**src/rtl/clock_pkg.sv**
```systemverilog
// Shared types and field limits for the T1 time-of-day controller.
package clock_pkg;

  typedef enum logic [1:0] {
    RUN      = 2'd0,
    SET_HOUR = 2'd1,
    SET_MIN  = 2'd2
  } mode_t;

  localparam int HOURS_MAX   = 23;
  localparam int MINUTES_MAX = 59;
  localparam int SECONDS_MAX = 59;

endpackage

```
**src/rtl/clock_time_ctrl_tick_gen.sv**
```systemverilog
// Prescaler producing a half-period enable and a full-period tick enable.
// Sync clear restarts both the count and the half/full phase.
module tick_gen #(
  parameter int HALF = 10
) (
  input  logic clk_i,
  input  logic rst_i,
  input  logic clr_i,
  output logic half_tick_o,
  output logic tick_o
);

  localparam int CW = (HALF > 1) ? $clog2(HALF) : 1;

  logic [CW-1:0] cnt_q, cnt_d;
  logic          phase_q, phase_d;

  assign half_tick_o = (cnt_q == CW'(HALF - 1));
  assign tick_o      = half_tick_o & phase_q;

  always_comb begin
    cnt_d   = cnt_q + CW'(1);
    phase_d = phase_q;
    if (clr_i) begin
      cnt_d   = '0;
      phase_d = 1'b0;
    end else if (half_tick_o) begin
      cnt_d   = '0;
      phase_d = ~phase_q;
    end
  end

  always_ff @(posedge clk_i or posedge rst_i) begin
    if (rst_i) begin
      cnt_q   <= '0;
      phase_q <= 1'b0;
    end else begin
      cnt_q   <= cnt_d;
      phase_q <= phase_d;
    end
  end

endmodule

```
**src/rtl/clock_time_ctrl.sv**
```systemverilog
// HH:MM:SS time-of-day counters with a RUN/SET_HOUR/SET_MIN button FSM.
// All outputs are registered; a mode press always beats an increment or a tick.
module clock_time_ctrl
  import clock_pkg::*;
#(
  parameter int CLK_FREQ = 100_000_000,
  parameter int TICK_HZ  = 1
) (
  input  logic       clk_100MHz,
  input  logic       rst,
  input  logic       btn_mode,
  input  logic       btn_inc,
  output logic [4:0] hours,
  output logic [5:0] minutes,
  output logic [5:0] seconds,
  output logic [1:0] mode,
  output logic       sec_tick,
  output logic       blink
);

  localparam int HALF = CLK_FREQ / (2 * TICK_HZ);

  mode_t      mode_q, mode_d;
  logic [4:0] hours_q, hours_d;
  logic [5:0] minutes_q, minutes_d;
  logic [5:0] seconds_q, seconds_d;
  logic       sec_tick_q, sec_tick_d;
  logic       blink_q, blink_d;
  logic       blink_phase_q, blink_phase_d;
  logic       clr, half_tick, tick;

  tick_gen #(.HALF(HALF)) u_tick_gen (
    .clk_i       (clk_100MHz),
    .rst_i       (rst),
    .clr_i       (clr),
    .half_tick_o (half_tick),
    .tick_o      (tick)
  );

  always_comb begin
    mode_d        = mode_q;
    hours_d       = hours_q;
    minutes_d     = minutes_q;
    seconds_d     = seconds_q;
    sec_tick_d    = 1'b0;
    blink_phase_d = blink_phase_q;
    clr           = 1'b0;

    if (mode_q != RUN && half_tick)
      blink_phase_d = ~blink_phase_q;

    case (mode_q)
      RUN: begin
        if (btn_mode) begin
          mode_d        = SET_HOUR;
          seconds_d     = '0;
          blink_phase_d = 1'b0;
          clr           = 1'b1;
        end else if (tick) begin
          sec_tick_d = 1'b1;
          if (seconds_q == 6'(SECONDS_MAX)) begin
            seconds_d = '0;
            if (minutes_q == 6'(MINUTES_MAX)) begin
              minutes_d = '0;
              hours_d   = (hours_q == 5'(HOURS_MAX)) ? 5'd0 : hours_q + 5'd1;
            end else begin
              minutes_d = minutes_q + 6'd1;
            end
          end else begin
            seconds_d = seconds_q + 6'd1;
          end
        end
      end
      SET_HOUR: begin
        if (btn_mode)
          mode_d = SET_MIN;
        else if (btn_inc)
          hours_d = (hours_q == 5'(HOURS_MAX)) ? 5'd0 : hours_q + 5'd1;
      end
      SET_MIN: begin
        // Restarting the prescaler gives a full second before the first tick.
        if (btn_mode) begin
          mode_d = RUN;
          clr    = 1'b1;
        end else if (btn_inc) begin
          minutes_d = (minutes_q == 6'(MINUTES_MAX)) ? 6'd0 : minutes_q + 6'd1;
        end
      end
      default: begin
        mode_d = RUN;
        clr    = 1'b1;
      end
    endcase

    blink_d = (mode_d == SET_HOUR || mode_d == SET_MIN) ? blink_phase_d : 1'b0;
  end

  always_ff @(posedge clk_100MHz or posedge rst) begin
    if (rst) begin
      mode_q        <= RUN;
      hours_q       <= '0;
      minutes_q     <= '0;
      seconds_q     <= '0;
      sec_tick_q    <= 1'b0;
      blink_q       <= 1'b0;
      blink_phase_q <= 1'b0;
    end else begin
      mode_q        <= mode_d;
      hours_q       <= hours_d;
      minutes_q     <= minutes_d;
      seconds_q     <= seconds_d;
      sec_tick_q    <= sec_tick_d;
      blink_q       <= blink_d;
      blink_phase_q <= blink_phase_d;
    end
  end

  assign hours    = hours_q;
  assign minutes  = minutes_q;
  assign seconds  = seconds_q;
  assign mode     = mode_q;
  assign sec_tick = sec_tick_q;
  assign blink    = blink_q;

endmodule

```
**config.mk**
```make
export PLATFORM = asap7
export DESIGN_NAME = clock_time_ctrl
export DESIGN_NICKNAME = d
export VERILOG_FILES = /design/src/rtl/clock_pkg.sv /design/src/rtl/clock_time_ctrl_tick_gen.sv /design/src/rtl/clock_time_ctrl.sv
export SDC_FILE = /design/constraint.sdc
export NUM_CORES = 1
export LEC_CHECK = 0
export ABC_AREA = 0
export BUFFER_PORTS_ARGS = -buffer_cell BUFx4_ASAP7_75t_R
export CAP_MARGIN = 20
export CELL_PAD_IN_SITES_DETAIL_PLACEMENT = 2
export CELL_PAD_IN_SITES_GLOBAL_PLACEMENT = 2
export CORE_AREA = 2.5 2.5 15.6 12.6
export CORNER = BC
export DETAILED_ROUTE_END_ITERATION = 6
export DIE_AREA = 0 0 18.1 15.1
export PLACE_DENSITY_LB_ADDON = 0.1
export SLEW_MARGIN = 5
export SYNTH_ARGS = -nofsm -noshare
export SYNTH_HDL_FRONTEND = slang
export SYNTH_SLANG_ARGS = --single-unit
```
**constraint.sdc**
```tcl
# times in ps, capacitances in fF
create_clock -name clk_100MHz -period 362 [get_ports clk_100MHz]
set_input_delay 36.2 -clock clk_100MHz [delete_from_list [all_inputs] [get_ports clk_100MHz]]
set_output_delay 36.2 -clock clk_100MHz [all_outputs]
set_load 2 [all_outputs]
```
==> flow_summary.toml, run 1 <==
[worst_hold_path]
hp-start = "btn_mode"
min_path_type = "input port to flop"
whs_endpoint = "mode[1]"
whs_path_depth = 3

[clock_tree]
clock_sinks = 49
cts_setup_buffers = 0
tritoncts = "done"
clk_pin_slew_worst_paths_ps = 22
hold_buffers = 0
cts_made_buffers = 5
clk_latency_ps = 44
cts_buffer_depth = 2
cts_root_buffer = "BUFx4"
post_cts_resized = 0
cts_max_level = 2

[sta]
relSlewSlack_pct = 61.9
setup_viol = 0
drv_slew = 0
finalCriticalPeriod_ps = 273
tightestPinTransition_ps = 122
min_period_over_period_pct = 75.4
fin_tns_setup_ps = 0
fin_skew_ps = 3.40
setup_ws_ps = 88.9
final-hold-violation-count = 0
fmax_mhz = 3660
rsz0062_at_grt = "no"

[detailed_routing]
wirelength_m2_um = 381
routed_wl_um = 804
drt_iter0_drc = 88
drc = 0
ant_nets = 0
wl_m3_um = 351
vias_per_cell = 6.29
vias = 2558
wl_per_cell_um = 1.98
route.m4.wl_um = 53
top_layer_used = "M5"
first_pass_iters = 2

[setup_path]
path_max_fanout = 7
r2r_start = "u_tick_gen.cnt_q[0]"
critPathKind = "flop to flop"
r2r_cells = 6
cp.required_ps = 394
endpoint_kind = "flop"
critPathLaunchType = "flop"
reg2reg_slack_ps = 89
r2r-end = "minutes[5]"
arrival_ps = 305

[power]
power.density_mw_per_mm2 = 13100
leakagePower_uw = 0.0218
ir_drop_v = 0.00244

[yosys]
ys_ff_latch = 49
synth_top_cell_area_share_pct = 48.9
synth.area.top_cells = "DFFASRHQNx1 49%, AND3x1 6.7%, NAND2x1 6.0%"
yosysWarnings = 1
ys.flop_type = "DFFASRHQNx1"
synthArstFlopShare_pct = 100
syn_inst = 261
seq_area_frac_synth_pct = 48.9
synth_largest_area_cell = "DFFASRHQNx1"
syn_avg_cell_area_um2 = 0.146
synthesis.area_um2 = 38.0
synthDistinctLibCells = 33

[floorplan]
rows = 36
coreArea_um2 = 126
die_area_um2 = 273
start_util_pct = 30.0
die_x_um = 18.1
die_h_um = 15.1
top_level_ports = 25

[place]
gp_congestion = 0.506
pre_cts_slack_ps = 87.7
io_buffers = 24
place_hpwl_um = 602

[status]
status = "finished, final reports clean"

[final_layout]
finalNetCount = 338
nFillCells = 732
diodes = 0
area_growth_pct = 19.0
drive_above_1_share_pct = 24.5

[global_routing]
gr-total-overflow = 0
grt_max_degree = 50
grt_pass1_vias = 2486
track_usage_pct = 3.65
grt_pass1_wl_mm = 1.29

[flow_run]
max-cap-violations = 0
-- metal layers --
layer / vias to the layer above / global-route usage (%)
M7: - / 0
M6: 0 / 0
M5: 0 / 0.858
M4: 22 / 1.72
M3: 79 / 6.26
M2: 1473 / 9.04
M1: 984 / -
-- critical path, stage by stage, from the launching register on --
cell and delay [ps]:
DFFASRHQNx1 56, OR5x1 51, OR2x6 26, OR5x1 48, OAI21x1 33, AND5x1 33, AO21x2 13
-- synthesized netlist by cell type (3+ instances only) --
cell	number
NAND2x1	26
OR5x1	5
OA21x2	9
AND5x1	4
AND4x1	6
INVx1	30
OR2x2	10
XNOR2x2	5
AND2x2	10
OR4x2	3
AOI21x1	6
DFFASRHQNx1	49
OAI21x1	4
AND3x1	29
NOR2x1	9
BUFx2	5
AO21x1	10
OR4x1	5
OR3x1	15
OA211x2	4
-- sequential cells by signal, indices dropped and copies added (netlist names) --
| name | count |
|---|---|
| minutes | 6 |
| hours | 5 |
| u_tick_gen.phase_q | 1 |
| sec_tick | 1 |
| blink_phase_q | 1 |
| mode | 2 |
| blink | 1 |
| u_tick_gen.cnt_q | 26 |
| seconds | 6 |
-- logic make-up after synthesis --
| logic type | after synthesis | share of synthesized area [%] |
|---|---|---|
| simple gates | 130 | 32.5 |
| flops | 49 | 48.9 |
| buf+inv | 37 | 5.03 |
| compound gates | 36 | 10.1 |
| xor+xnor | 8 | 3.42 |
| other cells | 1 | 0.115 |
-- power breakdown --
part           total [uW]  internal, uW  switching (uW)
Combinational         228           105             123
Clock                 143          76.6            66.3
Sequential            219           180            39.0
Total                 590           361             229
-- final cells by class --
type,instances,area [um^2],share of cell area (%)
flip-flops and latches,49,18.6,41.1
multi-input cells,174,17.5,38.6
repair buffers,25,2.54,5.61
tie cells,49,2.14,4.74
well taps,72,2.10,4.64
inverters,30,1.31,2.90
clock buffers,8,1.09,2.42
-- placed cells by master (no fill, tap or decap), types with 3 or more instances in the layout --
cell type and instances:
AND2x2 10, AOI21x1 6, DFFASRHQNx1 49, OR3x1 15, NOR2x1 9, OR5x1 5, OA21x2 9, OR4x2 3
OA211x2 4, INVx1 30, NAND2x1 26, XNOR2x2 5, TIEHIx1 49, OR2x2 10, BUFx4 29, OR4x1 5
AND3x1 29, AND4x1 6, AND5x1 4, AO21x1 10, OAI21x1 4
-- metrics by stage --
step	hold slack (ps)	std cells	power, uW	cell area (um^2)	util (%)
detailed placement	44.9	399	455	44.1	34.9
finish	18.1	407	590	45.2	35.8
floorplan	41.3	309	391	40.1	-
CTS	17.3	407	599	45.2	35.8
global placement	45.0	399	456	44.1	34.9
global route	16.8	407	617	45.2	35.8
-- worst max-delay path by stage --
stage / endpoint / from
after floorplan: u_tick_gen.cnt_q[25] / u_tick_gen.cnt_q[0]
after global placement: minutes[5] / u_tick_gen.cnt_q[0]
after detailed placement: minutes[5] / u_tick_gen.cnt_q[0]
after CTS: minutes[5] / u_tick_gen.cnt_q[0]
after global routing: minutes[5] / u_tick_gen.cnt_q[0]
final: minutes[5] / u_tick_gen.cnt_q[0]
Note: power is estimated with default switching activity, not from simulation.
==> run 2: changes to the inputs <==
clock period = 260 ps   (was 362 ps; I/O delays follow)
==> flow_summary.toml, run 2 (synthesized netlist as in run 1, its figures left out) <==
[status]
status = "finished, final reports clean"

[final_layout]
diodes = 0
finalNetCount = 350
regMostFlops = "u_tick_gen.cnt_q"
largest_reg_flops = 26
final_cell_mix = "49 x DFFASRHQNx1, 49 x TIEHIx1, 30 x INVx1"
area_growth_pct = 21.8
postLayoutCellArea_um2 = 46.3
drive_above_1_share_pct = 27.1

[sta]
fmax_mhz = 4040
rsz0062_at_grt = "no"
relSlewSlack_pct = 63.1
drv_slew = 0
finalCriticalPeriod_ps = 248
fin_skew_ps = 3.52
holdWs_ps = 6.75
tightestPinTransition_ps = 118
final-hold-violation-count = 0
setup_viol = 0
setup_ws_ps = 12.2
min_period_over_period_pct = 95.3
fin_tns_setup_ps = 0

[detailed_routing]
drc = 0
first_pass_iters = 2
drt_iter0_drc = 56
vias = 2623
wl_per_cell_um = 2.00
routed_wl_um = 838
ant_nets = 0
vias_per_cell = 6.26

[setup_path]
path_max_fanout = 8
cp.required_ps = 291
endpoint_kind = "flop"
critPathKind = "flop to flop"
arrival_ps = 279
critPathLaunchType = "flop"

[global_routing]
track_usage_pct = 3.74
grt_max_degree = 50
grt_pass1_vias = 2457
gr-total-overflow = 0
grt_pass1_wl_mm = 1.33

[place]
place_area_um2 = 45.2
pre_cts_slack_ps = 15.3
gp_congestion = 0.526
io_buffers = 24
place_hpwl_um = 638

[floorplan]
rows = 36
die_area_um2 = 273
die_x_um = 18.1
top_level_ports = 25
start_util_pct = 30.0
die_h_um = 15.1
coreArea_um2 = 126

[power]
combPwrFrac_pct = 40.7
clkPwrFrac_pct = 23.8
power.density_mw_per_mm2 = 18100
swShare_pct = 38.2
leakagePower_uw = 0.0233
power.total_uw = 837
seq_power_share_pct = 35.6
power.switching_uw = 319
ir_drop_v = 0.00342
intPower_uw = 517

[clock_tree]
cts_setup_buffers = 0
tritoncts = "done"
hold_buffers = 0
clk_pin_slew_worst_paths_ps = 21
post_cts_resized = 0
clk_latency_ps = 44
cts_made_buffers = 5
cts_root_buffer = "BUFx4"
cts_max_level = 2
cts_buffer_depth = 2
clock_sinks = 49

[flow_run]
max-cap-violations = 0

[worst_hold_path]
min_path_type = "input port to flop"
run 2: worst max-delay path, cell delays in order, from the launching register on:
cell,delay [ps]
DFFASRHQNx1,49
OR5x1,46
OR4x2,44
OR5x1,43
NOR2x1,14
XNOR2x2,23
AND2x2,14
run 2: path summary, 6_finish.rpt:
path	startpoint	to	slack (ps)	cells after the start
setup / recovery	u_tick_gen.cnt_q[3]	u_tick_gen.cnt_q[22]	12	6
hold / removal	btn_mode	mode[1]	7	3
setup reg to reg	u_tick_gen.cnt_q[3]	u_tick_gen.cnt_q[22]	12	6
hold reg to reg	u_tick_gen.cnt_q[19]	u_tick_gen.cnt_q[19]	45	1
max in group asynchronous	rst	u_tick_gen.cnt_q[20]	215	3
min in group asynchronous	rst	minutes[4]	18	3
run 2: cell type report:
type / instances / area, um^2
Clock buffer: 8 / 1.09
Fill cell: 747 / 80.2
Inverter: 30 / 1.31
Multi-Input combinational cell: 174 / 17.5
Sequential cell: 49 / 18.6
Tap cell: 72 / 2.10
Tie cell: 49 / 2.14
Timing Repair Buffer: 37 / 3.59
run 2: power by group through the flow:
stage               combinational (uW)  clock [uW]  sequential [uW]
CTS                                347         204              298
global route                       359         212              302
global placement                   344           0              305
detailed placement                 345           0              304
finish                             340         199              298
floorplan                          252           0              293
run 2: through the flow:
stage / utilization [%] / std cells
after detailed placement: 35.7 / 411
final: 36.6 / 419
after global routing: 36.6 / 419
after CTS: 36.6 / 419
after global placement: 35.7 / 411
after floorplan: - / 309
run 2: routing by layer:
layer / GRT usage, % / up-vias / wire, um
M1: - / 1009 / -
M2: 9.33 / 1531 / 392
M3: 6.60 / 65 / 378
M4: 1.54 / 18 / 48
M5: 0.784 / 0 / 19
M6: 0 / 0 / 0
M7: 0 / - / 0
==> run 3: changes to the inputs <==
clock period = 270 ps   (was 260 ps; I/O delays follow)
==> flow_summary.toml, run 3 (synthesized netlist as in run 1, its figures left out) <==
[place]
io_buffers = 24
place_hpwl_um = 604
gp_congestion = 0.501
pre_cts_slack_ps = 13.5

[setup_path]
worst-path-buf-inv = 0
endpoint_kind = "flop"
cp.required_ps = 301
arrival_ps = 291
critPathKind = "flop to flop"
crit_family = "simple AND/OR/NAND/NOR gates"
critPathLaunchType = "flop"
path_cells = "OR5x1 -> OR4x2 -> OR5x1 -> NOR2x1 -> XNOR2x2 -> AND2x2"
cp_slowest_cell = "DFFASRHQNx1"
max_stage_delay_ps = 53
path_max_fanout = 8
cp_common_cell = "OR5x1"

[flow_run]
max-cap-violations = 0

[final_layout]
area_growth_pct = 19.5
final_cell_mix = "49 x DFFASRHQNx1, 49 x TIEHIx1, 30 x INVx1"
regMostFlops = "u_tick_gen.cnt_q"
largest_reg_flops = 26
drive_above_1_share_pct = 25.6
finalNetCount = 344
diodes = 0
nFillCells = 729

[sta]
drv_slew = 0
fin_skew_ps = 3.39
finalCriticalPeriod_ps = 260
fmax_mhz = 3850
relSlewSlack_pct = 62.3
fin_tns_setup_ps = 0
setup_viol = 0
final-hold-violation-count = 0
rsz0062_at_grt = "no"
tightestPinTransition_ps = 121
setup_ws_ps = 10.0
min_period_over_period_pct = 96.3

[power]
leakagePower_uw = 0.0222
ir_drop_v = 0.00298
power.density_mw_per_mm2 = 16600

[clock_tree]
tritoncts = "done"
cts_setup_buffers = 0
cts_root_buffer = "BUFx4"
cts_made_buffers = 5
clk_pin_slew_worst_paths_ps = 20
post_cts_resized = 0
clk_latency_ps = 44
clock_sinks = 49
hold_buffers = 0
cts_max_level = 2
cts_buffer_depth = 2

[floorplan]
die_h_um = 15.1
start_util_pct = 30.0
rows = 36
die_x_um = 18.1
die_area_um2 = 273
top_level_ports = 25
coreArea_um2 = 126

[detailed_routing]
wirelength_m2_um = 364
route.m4.wl_um = 49
vias = 2572
ant_nets = 0
wl_per_cell_um = 1.92
drc = 0
first_pass_iters = 2
drt_iter0_drc = 85
vias_per_cell = 6.24
routed_wl_um = 792
wl_m3_um = 357

[global_routing]
track_usage_pct = 3.53
grt_pass1_wl_mm = 1.26
gr-total-overflow = 0
grt_pass1_vias = 2449
grt_max_degree = 50

[worst_hold_path]
min_path_type = "input port to flop"

[status]
status = "finished, final reports clean"
[run 3: cell count changes in the layout (fill, tap and decap cells not counted)]
cell,previous run,this run
BUFx12,1,0
BUFx3,13,7
BUFx2,0,1
BUFx8,2,1
[run 3: per-stage QoR]
step | util [%] | hold slack, ps | cells | total power (uW) | cell area (um^2)
3_3_place_gp | 35.3 | 44.4 | 405 | 612 | 44.7
3_5_place_dp | 35.3 | 44.1 | 405 | 613 | 44.7
5_1_grt | 35.9 | 8.93 | 412 | 788 | 45.4
6_report | 35.9 | 11.1 | 412 | 752 | 45.4
2_1_floorplan | - | 41.3 | 309 | 525 | 40.1
4_1_cts | 35.9 | 9.55 | 412 | 764 | 45.4
[run 3: layer usage]
layer	vias up	global-route usage, %	share of wire [%]
M4	20	1.55	6.2
M6	0	0	0
M2	1492	8.42	46
M3	64	6.45	45
M5	0	0.843	2.5
M7	-	0	0
M1	996	-	-
[run 3: tightest hold or removal path, cell delays in order]
cell	delay, ps
BUFx4	19
NAND2x1	11
AOI21x1	10
[run 3: final timing paths]
| check | start | endpoint | slack [ps] | depth (start not counted) |
|---|---|---|---|---|
| max | u_tick_gen.cnt_q[1] | u_tick_gen.cnt_q[22] | 10 | 6 |
| min | btn_mode | mode[0] | 11 | 3 |
| max reg2reg | u_tick_gen.cnt_q[1] | u_tick_gen.cnt_q[22] | 10 | 6 |
| min reg2reg | u_tick_gen.cnt_q[19] | u_tick_gen.cnt_q[19] | 45 | 1 |
| max in group asynchronous | rst | u_tick_gen.cnt_q[2] | 222 | 3 |
| min in group asynchronous | rst | mode[1] | 18 | 3 |
[run 3: layout make-up]
class / count / area (um^2) / share of cell area [%]
multi-input cells: 174 / 17.5 / 38.5
inverters: 30 / 1.31 / 2.89
tie cells: 49 / 2.14 / 4.72
flip-flops and latches: 49 / 18.6 / 40.9
clock buffers: 7 / 0.758 / 1.67
repair buffers: 31 / 3.06 / 6.74
well taps: 72 / 2.10 / 4.62
[run 3: report_power, final]
group          internal [uW]  total, uW  switching (uW)
Sequential               241        291            49.1
Combinational            144        311             167
Clock                   66.1        151            85.0
Total                    451        752             301
